===== config.mk =====
export PLATFORM = ihp-sg13g2
export DESIGN_NAME = btn_debounce_multi
export DESIGN_NICKNAME = d
export VERILOG_FILES = /design/src/rtl/btn_debounce_multi.sv
export SDC_FILE = /design/constraint.sdc
export NUM_CORES = 1
export LEC_CHECK = 0
export BUFFER_PORTS_ARGS = -buffer_cell sg13g2_buf_2
export CORE_ASPECT_RATIO = 1.5
export CORE_MARGIN = 22
export CORE_UTILIZATION = 53
export CTS_BUF_LIST = sg13g2_buf_8
export DETAILED_ROUTE_END_ITERATION = 8
export PLACE_DENSITY_LB_ADDON = 0.2
export RECOVER_POWER = 100
export SYNTH_ARGS = -nofsm -noshare
export SYNTH_HDL_FRONTEND = slang
export SYNTH_SLANG_ARGS = --single-unit
export TNS_END_PERCENT = 30

===== constraint.sdc =====
create_clock -name clk_i -period 1.3 [get_ports clk_i]
set_clock_uncertainty 0.1 [all_clocks]
set_input_delay 0.195 -clock clk_i [delete_from_list [all_inputs] [get_ports clk_i]]
set_output_delay 0.195 -clock clk_i [all_outputs]
set_load 0.01 [all_outputs]

===== src/rtl/btn_debounce_multi.sv =====
// Multi-channel debouncer: 2-flop sync, stability counter, press/release/auto-repeat strobes.
// Latency STABLE_CYCLES+2 clocks from raw input to state/strobe; no backpressure, strobes are fire-and-forget.
module btn_debounce_multi #(
  parameter int CHANNELS      = 4,
  parameter int STABLE_CYCLES = 50000,
  parameter int ACTIVE_LOW    = 1,
  parameter int REPEAT_EN     = 0,
  parameter int REPEAT_DELAY  = 25000000,
  parameter int REPEAT_PERIOD = 5000000
) (
  input  logic                clk_i,
  input  logic                rst_n_i,
  input  logic [CHANNELS-1:0] btn_i,
  output logic [CHANNELS-1:0] state_o,
  output logic [CHANNELS-1:0] press_o,
  output logic [CHANNELS-1:0] release_o,
  output logic [CHANNELS-1:0] repeat_o
);

  localparam int CW = (STABLE_CYCLES > 1) ? $clog2(STABLE_CYCLES) : 1;
  localparam logic [CW-1:0] CNT_LAST = CW'(STABLE_CYCLES - 1);

  logic [CHANNELS-1:0] w_norm;
  logic [CHANNELS-1:0] r_sync0;
  logic [CHANNELS-1:0] r_sync1;

  assign w_norm = (ACTIVE_LOW != 0) ? ~btn_i : btn_i;

  always_ff @(posedge clk_i or negedge rst_n_i) begin
    if (!rst_n_i) begin
      r_sync0 <= '0;
      r_sync1 <= '0;
    end else begin
      r_sync0 <= w_norm;
      r_sync1 <= r_sync0;
    end
  end

  for (genvar ch = 0; ch < CHANNELS; ch++) begin : g_ch
    logic [CW-1:0] r_cnt;
    logic          r_state;
    logic          r_press;
    logic          r_release;
    logic          w_diff;
    logic          w_done;

    assign w_diff = r_sync1[ch] ^ r_state;
    assign w_done = w_diff && (r_cnt == CNT_LAST);

    // Any cycle where the synchronised input agrees with the filtered state restarts the count.
    always_ff @(posedge clk_i or negedge rst_n_i) begin
      if (!rst_n_i) begin
        r_cnt     <= '0;
        r_state   <= 1'b0;
        r_press   <= 1'b0;
        r_release <= 1'b0;
      end else begin
        r_press   <= w_done &  r_sync1[ch];
        r_release <= w_done & ~r_sync1[ch];
        if (!w_diff) begin
          r_cnt <= '0;
        end else if (w_done) begin
          r_cnt   <= '0;
          r_state <= r_sync1[ch];
        end else begin
          r_cnt <= r_cnt + 1'b1;
        end
      end
    end

    assign state_o[ch]   = r_state;
    assign press_o[ch]   = r_press;
    assign release_o[ch] = r_release;

    if (REPEAT_EN != 0) begin : g_rep
      localparam int RMAX = (REPEAT_DELAY > REPEAT_PERIOD) ? REPEAT_DELAY : REPEAT_PERIOD;
      localparam int RW   = (RMAX > 1) ? $clog2(RMAX) : 1;
      localparam logic [RW-1:0] DLY_LAST = RW'(REPEAT_DELAY - 1);
      localparam logic [RW-1:0] PER_LAST = RW'(REPEAT_PERIOD - 1);

      logic [RW-1:0] r_rcnt;
      logic          r_first;
      logic          r_rep;
      logic          w_rel_evt;

      assign w_rel_evt = w_done & ~r_sync1[ch];

      // The press edge lands in the !r_state branch, which arms the delay phase.
      always_ff @(posedge clk_i or negedge rst_n_i) begin
        if (!rst_n_i) begin
          r_rcnt  <= '0;
          r_first <= 1'b1;
          r_rep   <= 1'b0;
        end else begin
          r_rep <= 1'b0;
          if (!r_state || w_rel_evt) begin
            r_rcnt  <= '0;
            r_first <= 1'b1;
          end else if (r_first && (r_rcnt == DLY_LAST)) begin
            r_rep   <= 1'b1;
            r_rcnt  <= '0;
            r_first <= 1'b0;
          end else if (!r_first && (r_rcnt == PER_LAST)) begin
            r_rep  <= 1'b1;
            r_rcnt <= '0;
          end else begin
            r_rcnt <= r_rcnt + 1'b1;
          end
        end
      end

      assign repeat_o[ch] = r_rep;
    end else begin : g_norep
      assign repeat_o[ch] = 1'b0;
    end
  end

endmodule


==> impl_summary.md, run 1 <==
Worst setup path
The worst setup path is launched from a register. The required time at the worst-slack endpoint is 1.31 ns. The worst register-to-register path ends at g_ch[1].r_cnt[4]. STA puts the critical path data arrival time at 1.21 ns. STA classifies the critical path endpoint as a register. The worst register-to-register path has a depth of 5. The setup slack of the most critical reg-to-reg path is 0.10 ns.

The launching point of the worst reg2reg path is g_ch[1].r_cnt[1]. The classification of the worst setup path is reg2reg. Along the worst path, the maximum fanout reaches 6.

Timing
The remaining max-slew budget at the tightest pin is 90.55%. The worst-margin pin slew is 0.2370 ns. The routed design could run at a clock period as short as 1.198 ns. The count of endpoints failing hold in the final timing report is 0. The post-route fraction of the period consumed by the critical path is 92.17%. Setup repair after global routing left no endpoint under its margin. The smallest setup slack after layout is 0.1018 ns.

Setup violations remaining at the end of the flow were counted as 0. Adding up every negative setup slack in the final design gives 0 ns. Hold is met by 0.09506 ns. The maximum clock frequency is 834.6 MHz.

The number of max-fanout violations in the final report is 1. The final count of pins violating max slew is 0.

Hold path
The path with the worst hold slack has its endpoint at r_sync1[2]. The worst hold path begins at r_sync0[2]. The number of cells traversed by the worst hold path is 0.

In this run the worst hold path is classified as reg2reg.

Global routing
In the global route stage, Metal3 resource usage came out at 8.074%. The routing usage on Metal2 is 15.73%. The residual overflow from global routing is 0. The most crowded layer after global routing is Metal2. Across every metal layer, demand over resource in global routing totals 5.685%. The number of global-route vias before repair is 2751. The global-route wire length before repair is 16470 um. Entering global routing, the biggest net connects 17 pins. The number of antenna violations at the first check in global routing is 0. The Metal4 layer usage reported by global route is 0%.

Synthesis
The number of distinct library cells after synthesis is 26. The area share of the largest cell type after synthesis is 57.35%. The number of warnings issued by yosys is 1. In the synthesized netlist, the number of instances is 394.

In the synthesized netlist, the cells that appear most often are 84 x dfrbpq_1, 77 x nor2_1, 46 x xnor2_1, 21 x inv_1, 21 x nand2_1. By instance count, the leading cell after synthesis is dfrbpq_1. Averaged over all synthesized cells, the footprint is 18.21 sq um. In this run the cell area of the synthesized design comes to 7176 sq um. The most common flop cell mapped by yosys is dfrbpq_1. After synthesis the netlist holds a flip-flop and latch count of 84. The largest area contributor in the netlist is dfrbpq_1.

Sorting the synthesized cells by area gives the leading types as dfrbpq_1 57%, xnor2_1 9.3%, nor2_1 7.8%. After synthesis, flip-flops and latches occupy 57.35% of the total area.

Finish
The utilization of the core after routing is 60.08%. The share of final-layout standard cells stronger than drive strength 1 is 5.664%. In the final design database the tool counted 455 nets.

The repair_antennas step left the layout with diodes totalling 0. From synthesis to final layout, the design area changed by 10.72%.

Drt
The initial DRC count is 125. After detailed routing, the average wire length per cell comes to 21.16 um. The wire length on Metal4 is 58 um. The ratio of routed vias to standard cells is 5.932. The final antenna-violating net count is 0. The first TritonRoute pass finished after 4 iterations. Detailed routing placed a total of 3900 um of wire on Metal3. After detailed routing, the number of remaining DRC violations is 0. The Metal2 wire length is 5754 um.

The detailed-route via count is 2723. The post-detailed-routing wire length is 9713 um.

Clock tree
TritonCTS built the clock tree. The clock latency on the worst-skew pair is 0.23 ns. The clock tree buffer depth is 2.

For this design, the sink count on the clock tree is 84. The post-CTS clock slew at the launch and capture registers of the worst setup and hold paths is 0.03 ns. The tree is rooted in a buf_8. The TritonCTS buffer count is 17.

In this run the number of H-tree levels came out at 4.

Run status
The final reports fail on fanout limit. The run finished, with violations left.

Die
The number of placed I/O pins is 22. The placeable core region is 13230 sq um. The height of the die is 186.5 um. The initial cell density of the core is 54.26%.

The full die area is 25930 sq um. Measured along the x axis, the die boundary spans 139.0 um. During tapcell insertion the tool placed 0 well taps. The cell row count is 37.

Placed design
Routability-driven placement finished with a final weighted congestion of 0.5187. During placement, the flow inserted port buffers numbering 17. The HPWL reported at the end of detailed placement is 7276 um. OpenSTA, run right after detailed placement, puts the worst setup slack at 0.05339 ns.

Power and ir drop
The leakage power summed over all cells is 365.7 nW. Dividing total power by cell area gives a power density of 667.4 nW/um^2. The worst-case vdd ir drop is 10.21 mV. The sum of internal, switching and leakage power is 5.302 mW.

Run
Across the run, the number of max-cap violations was 0.
repair_timing:
action / CTS / global route
resized for setup: 0 / 1
hold buffers: 4 / 0
hold endpoints to repair: 4 / 0
endpoints found under the setup margin: 0 / 13
setup buffers: 0 / 1
cells by family after synthesis:
logic type / Yosys count / synth area share [%]
buffers and inverters: 42 / 3.767
xor gates and xnor gates: 62 / 12.54
muxes: 4 / 1.011
and+or+nand+nor: 189 / 23.57
AOI/OAI and AO/OA: 12 / 1.669
DFF: 84 / 57.35
other: 1 / 0.1011
state kept, by name, summed over array words and instances, names as in the netlist:
register and flops:
g_ch.r_press 4, r_sync1 4, r_sync0 4, g_ch.r_release 4, g_ch.r_cnt 64, g_ch.r_state 4
cell usage in the layout, fill, tap and decap left out:
cell type / Yosys / routed
xnor2_1: 46 / 46
and2_1: 2 / 2
nand3_1: 18 / 18
or4_1: 2 / 2
or2_1: 6 / 6
nor4_2: 4 / 4
a21o_1: 3 / 3
buf_1: 19 / 45
inv_1: 21 / 33
nor2_1: 77 / 77
tielo: 1 / 4
nand2_1: 21 / 21
buf_8: 0 / 17
nor4_1: 17 / 17
a21oi_1: 5 / 5
nor2b_1: 2 / 2
nor3_1: 12 / 12
o21ai_1: 4 / 4
dlygate4sd3_1: 0 / 4
nand2b_1: 4 / 4
buf_2: 2 / 5
nand4_1: 17 / 17
mux2_1: 4 / 4
dfrbpq_1: 84 / 84
and3_1: 3 / 3
or3_1: 1 / 1
and4_1: 3 / 3
xor2_1: 16 / 16
critical path: stages, from the launching register on:
cell and delay, ns:
dfrbpq_1 0.23, and4_1 0.21, nand4_1 0.19, o21ai_1 0.14, buf_1 0.15, nor2_1 0.07
power breakdown:
group	internal [mW]	switching [mW]	total, mW
Sequential	3.53	0.0260	3.56
Combinational	0.0419	0.0716	0.114
Clock	0.978	0.650	1.63
per-stage QoR:
step                      area (sq um)  instances
after detailed placement          7452        425
after global placement            7444        424
after CTS                         7983        458
after global routing              7945        459
final                             7945        459
after floorplan                   7198        397
routing by layer:
layer	vias up	part of all wire, %
Metal1	1496	-
Metal2	1212	59
Metal3	15	40
Metal4	0	0.60
Metal5	-	0
area by class of cell:
class | instances | area, sq um
clock buffers | 17 | 401.0
clock inverters | 12 | 65.32
fillers | 686 | 5280
inverters | 21 | 114.3
multi-input cells | 267 | 2783
flip-flops and latches | 84 | 4115
tie cells | 4 | 29.03
repair buffers | 54 | 437.3
worst max-delay path by stage:
stage	cells past startpoint	slack, ns	end	from
5_1_grt	5	0.002	g_ch[2].r_cnt[14]	g_ch[2].r_cnt[1]
4_1_cts	4	0.06	g_ch[1].r_cnt[4]	g_ch[1].r_cnt[1]
6_report	5	0.10	g_ch[1].r_cnt[4]	g_ch[1].r_cnt[1]
3_5_place_dp	4	0.05	g_ch[1].r_cnt[8]	g_ch[1].r_cnt[1]
3_3_place_gp	4	0.09	g_ch[1].r_cnt[8]	g_ch[1].r_cnt[0]
2_1_floorplan	4	0.20	g_ch[2].r_cnt[14]	g_ch[2].r_cnt[1]
(Power assumes the default switching activity.)
==> run 2, diff against run 1 <==
- clock period: 1.3 -> 1.1 ns (I/O delays scaled with it)
==> run 2 against run 1 <==
  * The run ends with fanout limit, setup timing unresolved
  * Global-route usage up 0.14 points
  * Sequential share of layout area shrank 3.0 points
  * Count of clock-buffer cells in the layout unchanged
  * Clock power rose by 18%
  * Maximum frequency increased by 5.8%
  * Via count up 4.8%
  * Critical path depth down 1
  * Flip-flop and latch count is the same
  * Total power grew 19%
  * Non-clock buffer count rose by 48
  * Die area unchanged
==> impl_summary.md, run 2 (synthesis gave the netlist of run 1 again) <==
Run status
The flow ran to the end, but the final reports show violations. The checks that failed: fanout limit, setup timing.

Drt
The final antenna-violating net count came to 0 (unchanged). The number of remaining DRC errors is 0 (unchanged). The per-cell routed wire length was 20.43 um (-3.5%). The initial DRC count is 109 (-13%). The count of TritonRoute iterations in the first routing pass is 4 (unchanged). The ratio of routed vias to standard cells is 5.627 (-5.1%). The post-detailed-routing wire length is 10360 um (+6.6%). The detailed-route via count came to 2853 (+4.8%).

Power and ir drop
The worst-case vdd ir drop came to 8.220 mV (-19%). The leakage power summed over all cells is 338.2 nW (-7.5%). The cell area power density is 741.9 nW/um^2 (+11%).

Timing
Setup repair after global routing could not meet its margin everywhere. The final count of pins violating max slew is 0 (unchanged). The final period demand of the worst path is 1.133 ns (-0.06562 ns). The post-route fraction of the period consumed by the critical path is 103.0% (+11 points).

The final-layout worst hold slack is 0.09303 ns (-0.002038 ns). The remaining max-slew budget at the tightest pin is 90.67% (+0.12 points). The maximum clock frequency came to 882.9 MHz (+5.8%). The count of endpoints failing hold in the final timing report was 0 (unchanged). The smallest setup slack after layout came to -0.03263 ns (-0.1344 ns). The worst-margin pin slew was 0.2339 ns (-0.003083 ns). The final-layout setup total negative slack was -0.06625 ns (-0.06625 ns).

The number of max-fanout violations in the final report is 1 (unchanged). The final setup violation count is 5 (+5).

Finish
The share of final-layout standard cells stronger than drive strength 1 is 13.61% (+7.9 points). The count of antenna diodes in the layout is 0 (unchanged). Leaving out fill and tap cells, the most frequent cells in the layout are 84 x buf_1, 71 x dfrbpq_1, 69 x nor2_1. The area growth from synthesis to layout is 18.10%. The utilization of the core after routing is 64.08% (+4.0 points).

The final-layout fill cell count came to 657 (-4.2%). The flip-flop count of the largest register, all copies and words added was 64 (unchanged). The most common library cell in the layout ignoring fill and taps is buf_1. The area used by multi-input combinational logic is 2914 sq um (+4.7%). The register with the most flip-flops is g_ch.r_cnt. The flip-flop and latch area was 4139 sq um (+0.57%). The number of nets in the layout was 503 (+11%). The final instance area was 8475 sq um (+6.7%).

Die
The number of placed I/O pins is 22 (unchanged). The die width is 139.0 um (unchanged). The full die area was 25930 sq um (unchanged). The height of the die is 186.5 um (unchanged).

The cell row count came to 37 (unchanged). The total number of tap cells was 0 (unchanged). The initial cell density of the core is 54.26% (unchanged).

The placeable core region is 13230 sq um (unchanged).

Global routing
The global-route wire length before repair is 16860 um (+2.4%). The routing usage on Metal2 came to 16.47% (+0.74 points). The number of global-route vias before repair came to 2851 (+3.6%).

The maximum number of pins on one net before global-route repair was 17 (unchanged). The Metal3 layer usage reported by global route is 8.007% (-0.068 points). The number of antenna violations at the first check in global routing came to 0 (unchanged). The Metal4 layer usage reported by global route was 0% (unchanged).

In this run the most used layer during global routing was Metal2. The global routing usage summed across all routing layers is 5.823% (+0.14 points). The residual overflow from global routing is 0 (unchanged).

Clock tree
The number of clock sinks seen by CTS is 84 (unchanged). The TritonCTS buffer count was 17 (unchanged). TritonCTS built the clock tree. Clock tree synthesis selected as its root buffer the cell buf_8. The clock tree buffer depth is 2 (unchanged). The H-tree depth reported by CTS is 4 (unchanged). The post-CTS clock slew at the launch and capture registers of the worst setup and hold paths is 0.03 ns (about the same). The clock latency on the worst-skew pair is 0.23 ns (about the same).

Placed design
The HPWL reported at the end of detailed placement is 7623 um (+4.8%). The number of port buffers is 17 (unchanged). The placement-stage worst setup slack is -0.02963 ns (-0.08302 ns). The standard cell area after detailed placement is 7800 sq um (+4.7%). The final RePlAce weighted congestion was 0.5155 (-0.62%).

Worst setup path
STA classifies the critical path startpoint as a register. The nature of the critical path endpoint is a register. The largest fanout on the critical path was 5 (-1). The critical path launch point is g_ch[0].r_cnt[7]. The arrival time of the worst setup path is 1.13 ns (-0.08 ns). The startpoint identified for the worst register-to-register timing path is g_ch[0].r_cnt[7]. The required time at the worst-slack endpoint was 1.10 ns (-0.21 ns).

The slowest stage of the critical path belongs to the cell nor4_2. The stage delay of the slowest cell on the critical path is 0.24 ns (about the same). The signal on the critical path passes through nand4_1, nor4_2, nand3_1, a21oi_1.

The classification of the worst setup path is reg2reg.

Run
The max-cap check violation count was 0 (unchanged).

Hold path
In this run the most critical hold path is launched from r_sync0[2]. The tightest min-delay check is of the reg2reg type.
run 2: power by group:
part,internal (mW),switching (mW)
Combinational,0.0649,0.105
Clock,1.16,0.762
Sequential,4.18,0.0199
Total,5.40,0.886
run 2: layout make-up:
type	instances	area share [%]
Clock buffer	17	4.731
Clock inverter	12	0.7707
Multi-Input combinational cell	267	34.38
Timing Repair Buffer	102	9.591
Inverter	21	1.349
Sequential cell	84	48.83
Tie cell	4	0.3425
run 2: through the flow:
stage	std cells	power [mW]
after floorplan	397	4.297
after global placement	464	4.400
after detailed placement	464	4.404
after CTS	497	6.342
after global routing	507	6.459
final	507	6.288
run 2: path summary, 6_finish.rpt:
check / endpoint / slack, ns / cells after the start
max in group asynchronous: g_ch[1].r_cnt[13] / 0.25 / 3
max: g_ch[0].r_cnt[15] / -0.03 / 4
max reg2reg: g_ch[0].r_cnt[15] / -0.03 / 4
min: r_sync1[2] / 0.09 / 0
min in group asynchronous: g_ch[2].r_state / 0.13 / 1
min reg2reg: r_sync1[2] / 0.09 / 0
run 2: critical path: cells and delay by family (launching register included):
kind / cells / cell delay (ns)
DFF: 1 / 0.23
AOI/OAI and AO/OA: 1 / 0.09
and+or+nand+nor: 3 / 0.60
run 2: timing repair:
item / CTS / global route
pin swaps: 4 / 21
hold buffers: 4 / 0
setup buffers: 0 / 10
endpoints found under the setup margin: 16 / 47
gates resized for setup: 5 / 38
endpoints found under the hold margin: 4 / 0
cloned: 0 / 0
run 2: per-layer routing:
metal / share of wire (%) / wire, um
Metal2: 60 / 6227
Metal3: 38 / 3917
Metal4: 2.0 / 210
Metal5: 0 / 0
==> run 3, diff against run 2 <==
- CORE_MARGIN: 22 -> 25
- CORE_UTILIZATION: 53 -> 30
- MAX_ROUTING_LAYER: default -> Metal4
==> run 3 against run 2 <==
  * The flow finishes with violations (fanout limit)
  * Non-clock buffer count down 5
  * Via count down 0.70%
  * Die area up 63%
  * Total power up 0.77%
  * Register-to-register slack better by 0.03 ns
  * Setup slack better by 0.034 ns
  * Clock power up 2%
  * Utilization down 28 points
  * Flip-flop and latch count unchanged
  * Critical endpoint is now g_ch[2].r_cnt[9]
==> impl_summary.md, run 3 (synthesis gave the netlist of run 1 again) <==
Power and ir drop
The combinational cell fraction of total power was 2.7% (about the same). The leakage power summed over all cells is 954.8 nW (+180%). The design internal power is 5.403 mW (about the same).

The cell area power density was 750.2 nW/um^2 (+1.1%). The fraction of power consumed by the clock network was 31.0% (+0.5 points). The sum of internal, switching and leakage power is 6.336 mW (+0.77%). The net switching fraction of the power is 14.71% (+0.61 points).

The worst-case vdd ir drop is 25.53 mV (+210%). The switching power total is 0.9320 mW (+5.2%). The share of total power in sequential cells was 66.3% (-0.5 points).

Timing
The final period demand of the worst path came to 1.099 ns (-0.03390 ns). The final-layout worst hold slack is 0.09062 ns (-0.002408 ns). The final count of pins violating max slew is 0 (unchanged). The post-route fraction of the period consumed by the critical path was 99.88% (-3.1 points).

The number of max-fanout violations in the final report is 1 (unchanged). The smallest setup slack after layout is 0.001276 ns (+0.03390 ns). The final setup violation count is 0 (-5). Setup repair after global routing could not meet its margin everywhere. The count of endpoints failing hold in the final timing report was 0 (unchanged). The maximum clock frequency was 910.1 MHz (+3.1%). The remaining max-slew budget at the tightest pin is 90.41% (-0.26 points). The worst-margin pin slew is 0.2404 ns (+0.006514 ns).

Worst setup path
The required time at the worst-slack endpoint is 1.11 ns (about the same). The setup slack of the most critical reg-to-reg path was 0.001 ns (+0.03 ns). The worst register-to-register path begins at g_ch[2].r_cnt[3]. By startpoint and endpoint, the worst setup path is classified as reg2reg. STA classifies the critical path endpoint as a register. Following the worst setup path forward leads to its endpoint at g_ch[2].r_cnt[9]. The arrival time of the worst setup path is 1.11 ns (-0.02 ns). The largest fanout on the critical path came to 8 (+3). The worst register-to-register path ends at g_ch[2].r_cnt[9]. The sort of element at the start of the critical path is a register.

The number of cells on the worst reg-to-reg path is 6 (+2). The critical path launch point is g_ch[2].r_cnt[3].

Die
The cell row count is 49 (+32%). The placeable core region is 23290 sq um (+76%). The total number of tap cells came to 0 (unchanged). The full die area is 42210 sq um (+63%). The initial cell density of the core is 30.81% (-23 points).

The number of placed I/O pins is 22 (unchanged). The die width came to 176.3 um (+27%). The height of the die is 239.4 um (+28%).

Global routing
The number of global-route vias before repair is 3037 (+6.5%). The residual overflow from global routing came to 0 (unchanged). The number of antenna violations at the first check in global routing was 0 (unchanged). The global routing usage summed across all routing layers is 5.224% (-0.60 points). The global-route wire length before repair is 18350 um (+8.8%). The maximum number of pins on one net before global-route repair is 17 (unchanged).

Placed design
The cell count after placement is 462 (-0.43%). The standard cell area after detailed placement is 7760 sq um (-0.51%). The HPWL reported at the end of detailed placement is 8241 um (+8.1%). The number of port buffers is 17 (unchanged). The placement-stage worst setup slack came to -0.01144 ns (+0.01818 ns). The final RePlAce weighted congestion is 0.5776 (+12%).

Clock tree
The TritonCTS buffer count is 17 (unchanged). Clock tree synthesis selected as its root buffer the cell buf_8. The post-CTS clock slew at the launch and capture registers of the worst setup and hold paths is 0.03 ns (about the same). The clock tree buffer depth is 2 (unchanged). The clock latency on the worst-skew pair is 0.23 ns (about the same). The number of clock sinks seen by CTS is 84 (unchanged). TritonCTS built the clock tree. The H-tree depth reported by CTS is 4 (unchanged).

Drt
The number of remaining DRC errors is 0 (unchanged). The per-cell routed wire length is 22.48 um (+10%). The ratio of routed vias to standard cells is 5.643 (+0.29%).

The count of TritonRoute iterations in the first routing pass is 4 (unchanged). The post-detailed-routing wire length was 11280 um (+9.0%). The final antenna-violating net count is 0 (unchanged).

The detailed-route via count is 2833 (-0.70%). The initial DRC count was 90 (-17%).

Hold path
The critical hold path startpoint is r_sync0[0]. The min-delay analysis places its worst path in the category reg2reg.

Finish
The library cell used most frequently in the layout, excluding fill and tap cells, is nor2_1. The flip-flop count of the largest register, all copies and words added is 64 (unchanged). The count of antenna diodes in the layout is 0 (unchanged). The final instance area is 8446 sq um (-0.34%). The library cells used most frequently in the layout, excluding fill and tap cells, are 76 x nor2_1, 75 x buf_1, 68 x dfrbpq_1. Relative to the synthesized area, the layout overhead comes to 17.70%. The number of nets in the layout is 498 (-0.99%).

The register with the most flip-flops is g_ch.r_cnt. The share of final-layout standard cells stronger than drive strength 1 was 13.94% (+0.33 points). The non-filler instance count after layout was 502 (-0.99%).

Run status
The final reports fail on fanout limit. The flow ran to the end, but the final reports show violations.

Run
The max-cap check violation count came to 0 (unchanged).
## run 3: cell count changes in the layout (fill, tap and decap cells not counted), moves of 2 or more
cell,previous run,this run
buf_2,12,16
dfrbpq_1,71,68
buf_1,84,75
nor2_1,69,76
dfrbpq_2,13,16
nor2_2,8,1
nor4_2,11,13
nor4_1,10,8
## run 3: how the worst min path moves through the flow
stage	end	slack [ns]	cells after the start
floorplan	r_sync1[0]	0.08	0
global placement	r_sync1[0]	0.09	0
detailed placement	r_sync1[3]	0.08	0
CTS	r_sync1[0]	0.09	0
global route	r_sync1[0]	0.09	0
finish	r_sync1[0]	0.09	0
## run 3: power groups by stage
stage	Sequential, mW	Clock, mW	Combinational [mW]
3_5_place_dp	4.24	0	0.169
2_1_floorplan	4.24	0	0.0539
6_report	4.20	1.96	0.168
4_1_cts	4.20	2.04	0.178
5_1_grt	4.20	2.15	0.193
3_3_place_gp	4.23	0	0.165
## run 3: layout make-up
| class | instances | area (sq um) |
|---|---|---|
| clock buffer | 17 | 401.0 |
| tie | 4 | 29.03 |
| multi-input combinational | 267 | 2908 |
| timing repair buffer | 97 | 783.8 |
| clock inverter | 12 | 65.32 |
| sequential | 84 | 4144 |
| fill | 1523 | 14850 |
| inverter | 21 | 114.3 |
## run 3: worst max-delay path, cell delays in order (launching register included)
cell      delay, ns
dfrbpq_1       0.18
nand4_1        0.14
buf_2          0.16
buf_1          0.09
nor3_1         0.15
xnor2_1        0.12
nor2_1         0.04
## run 3: metrics by stage
step                      setup TNS, ns  utilization, %
after global placement                0           33.32
final                                 0           36.26
after detailed placement       -0.01144           33.32
after floorplan                       0               -
after CTS                     -0.001376           35.66
after global routing            -0.6434           36.26
## run 3: layer usage
| layer | GRT usage [%] | up-vias | share of wire (%) | wire length, um |
|---|---|---|---|---|
| Metal5 | - | - | 0 | 0 |
| Metal4 | 0 | 0 | 0.53 | 60 |
| Metal3 | 5.418 | 17 | 37 | 4214 |
| Metal2 | 10.20 | 1243 | 62 | 7010 |
| Metal1 | - | 1573 | - | - |
## run 3: repair_timing
action                     in CTS  in global routing
setup endpoints to repair       6                 48
hold endpoints to repair        4                  0
pin swaps                       2                 24
hold buffers                    4                  0
resized for setup               2                 38
setup buffers                   0                  7
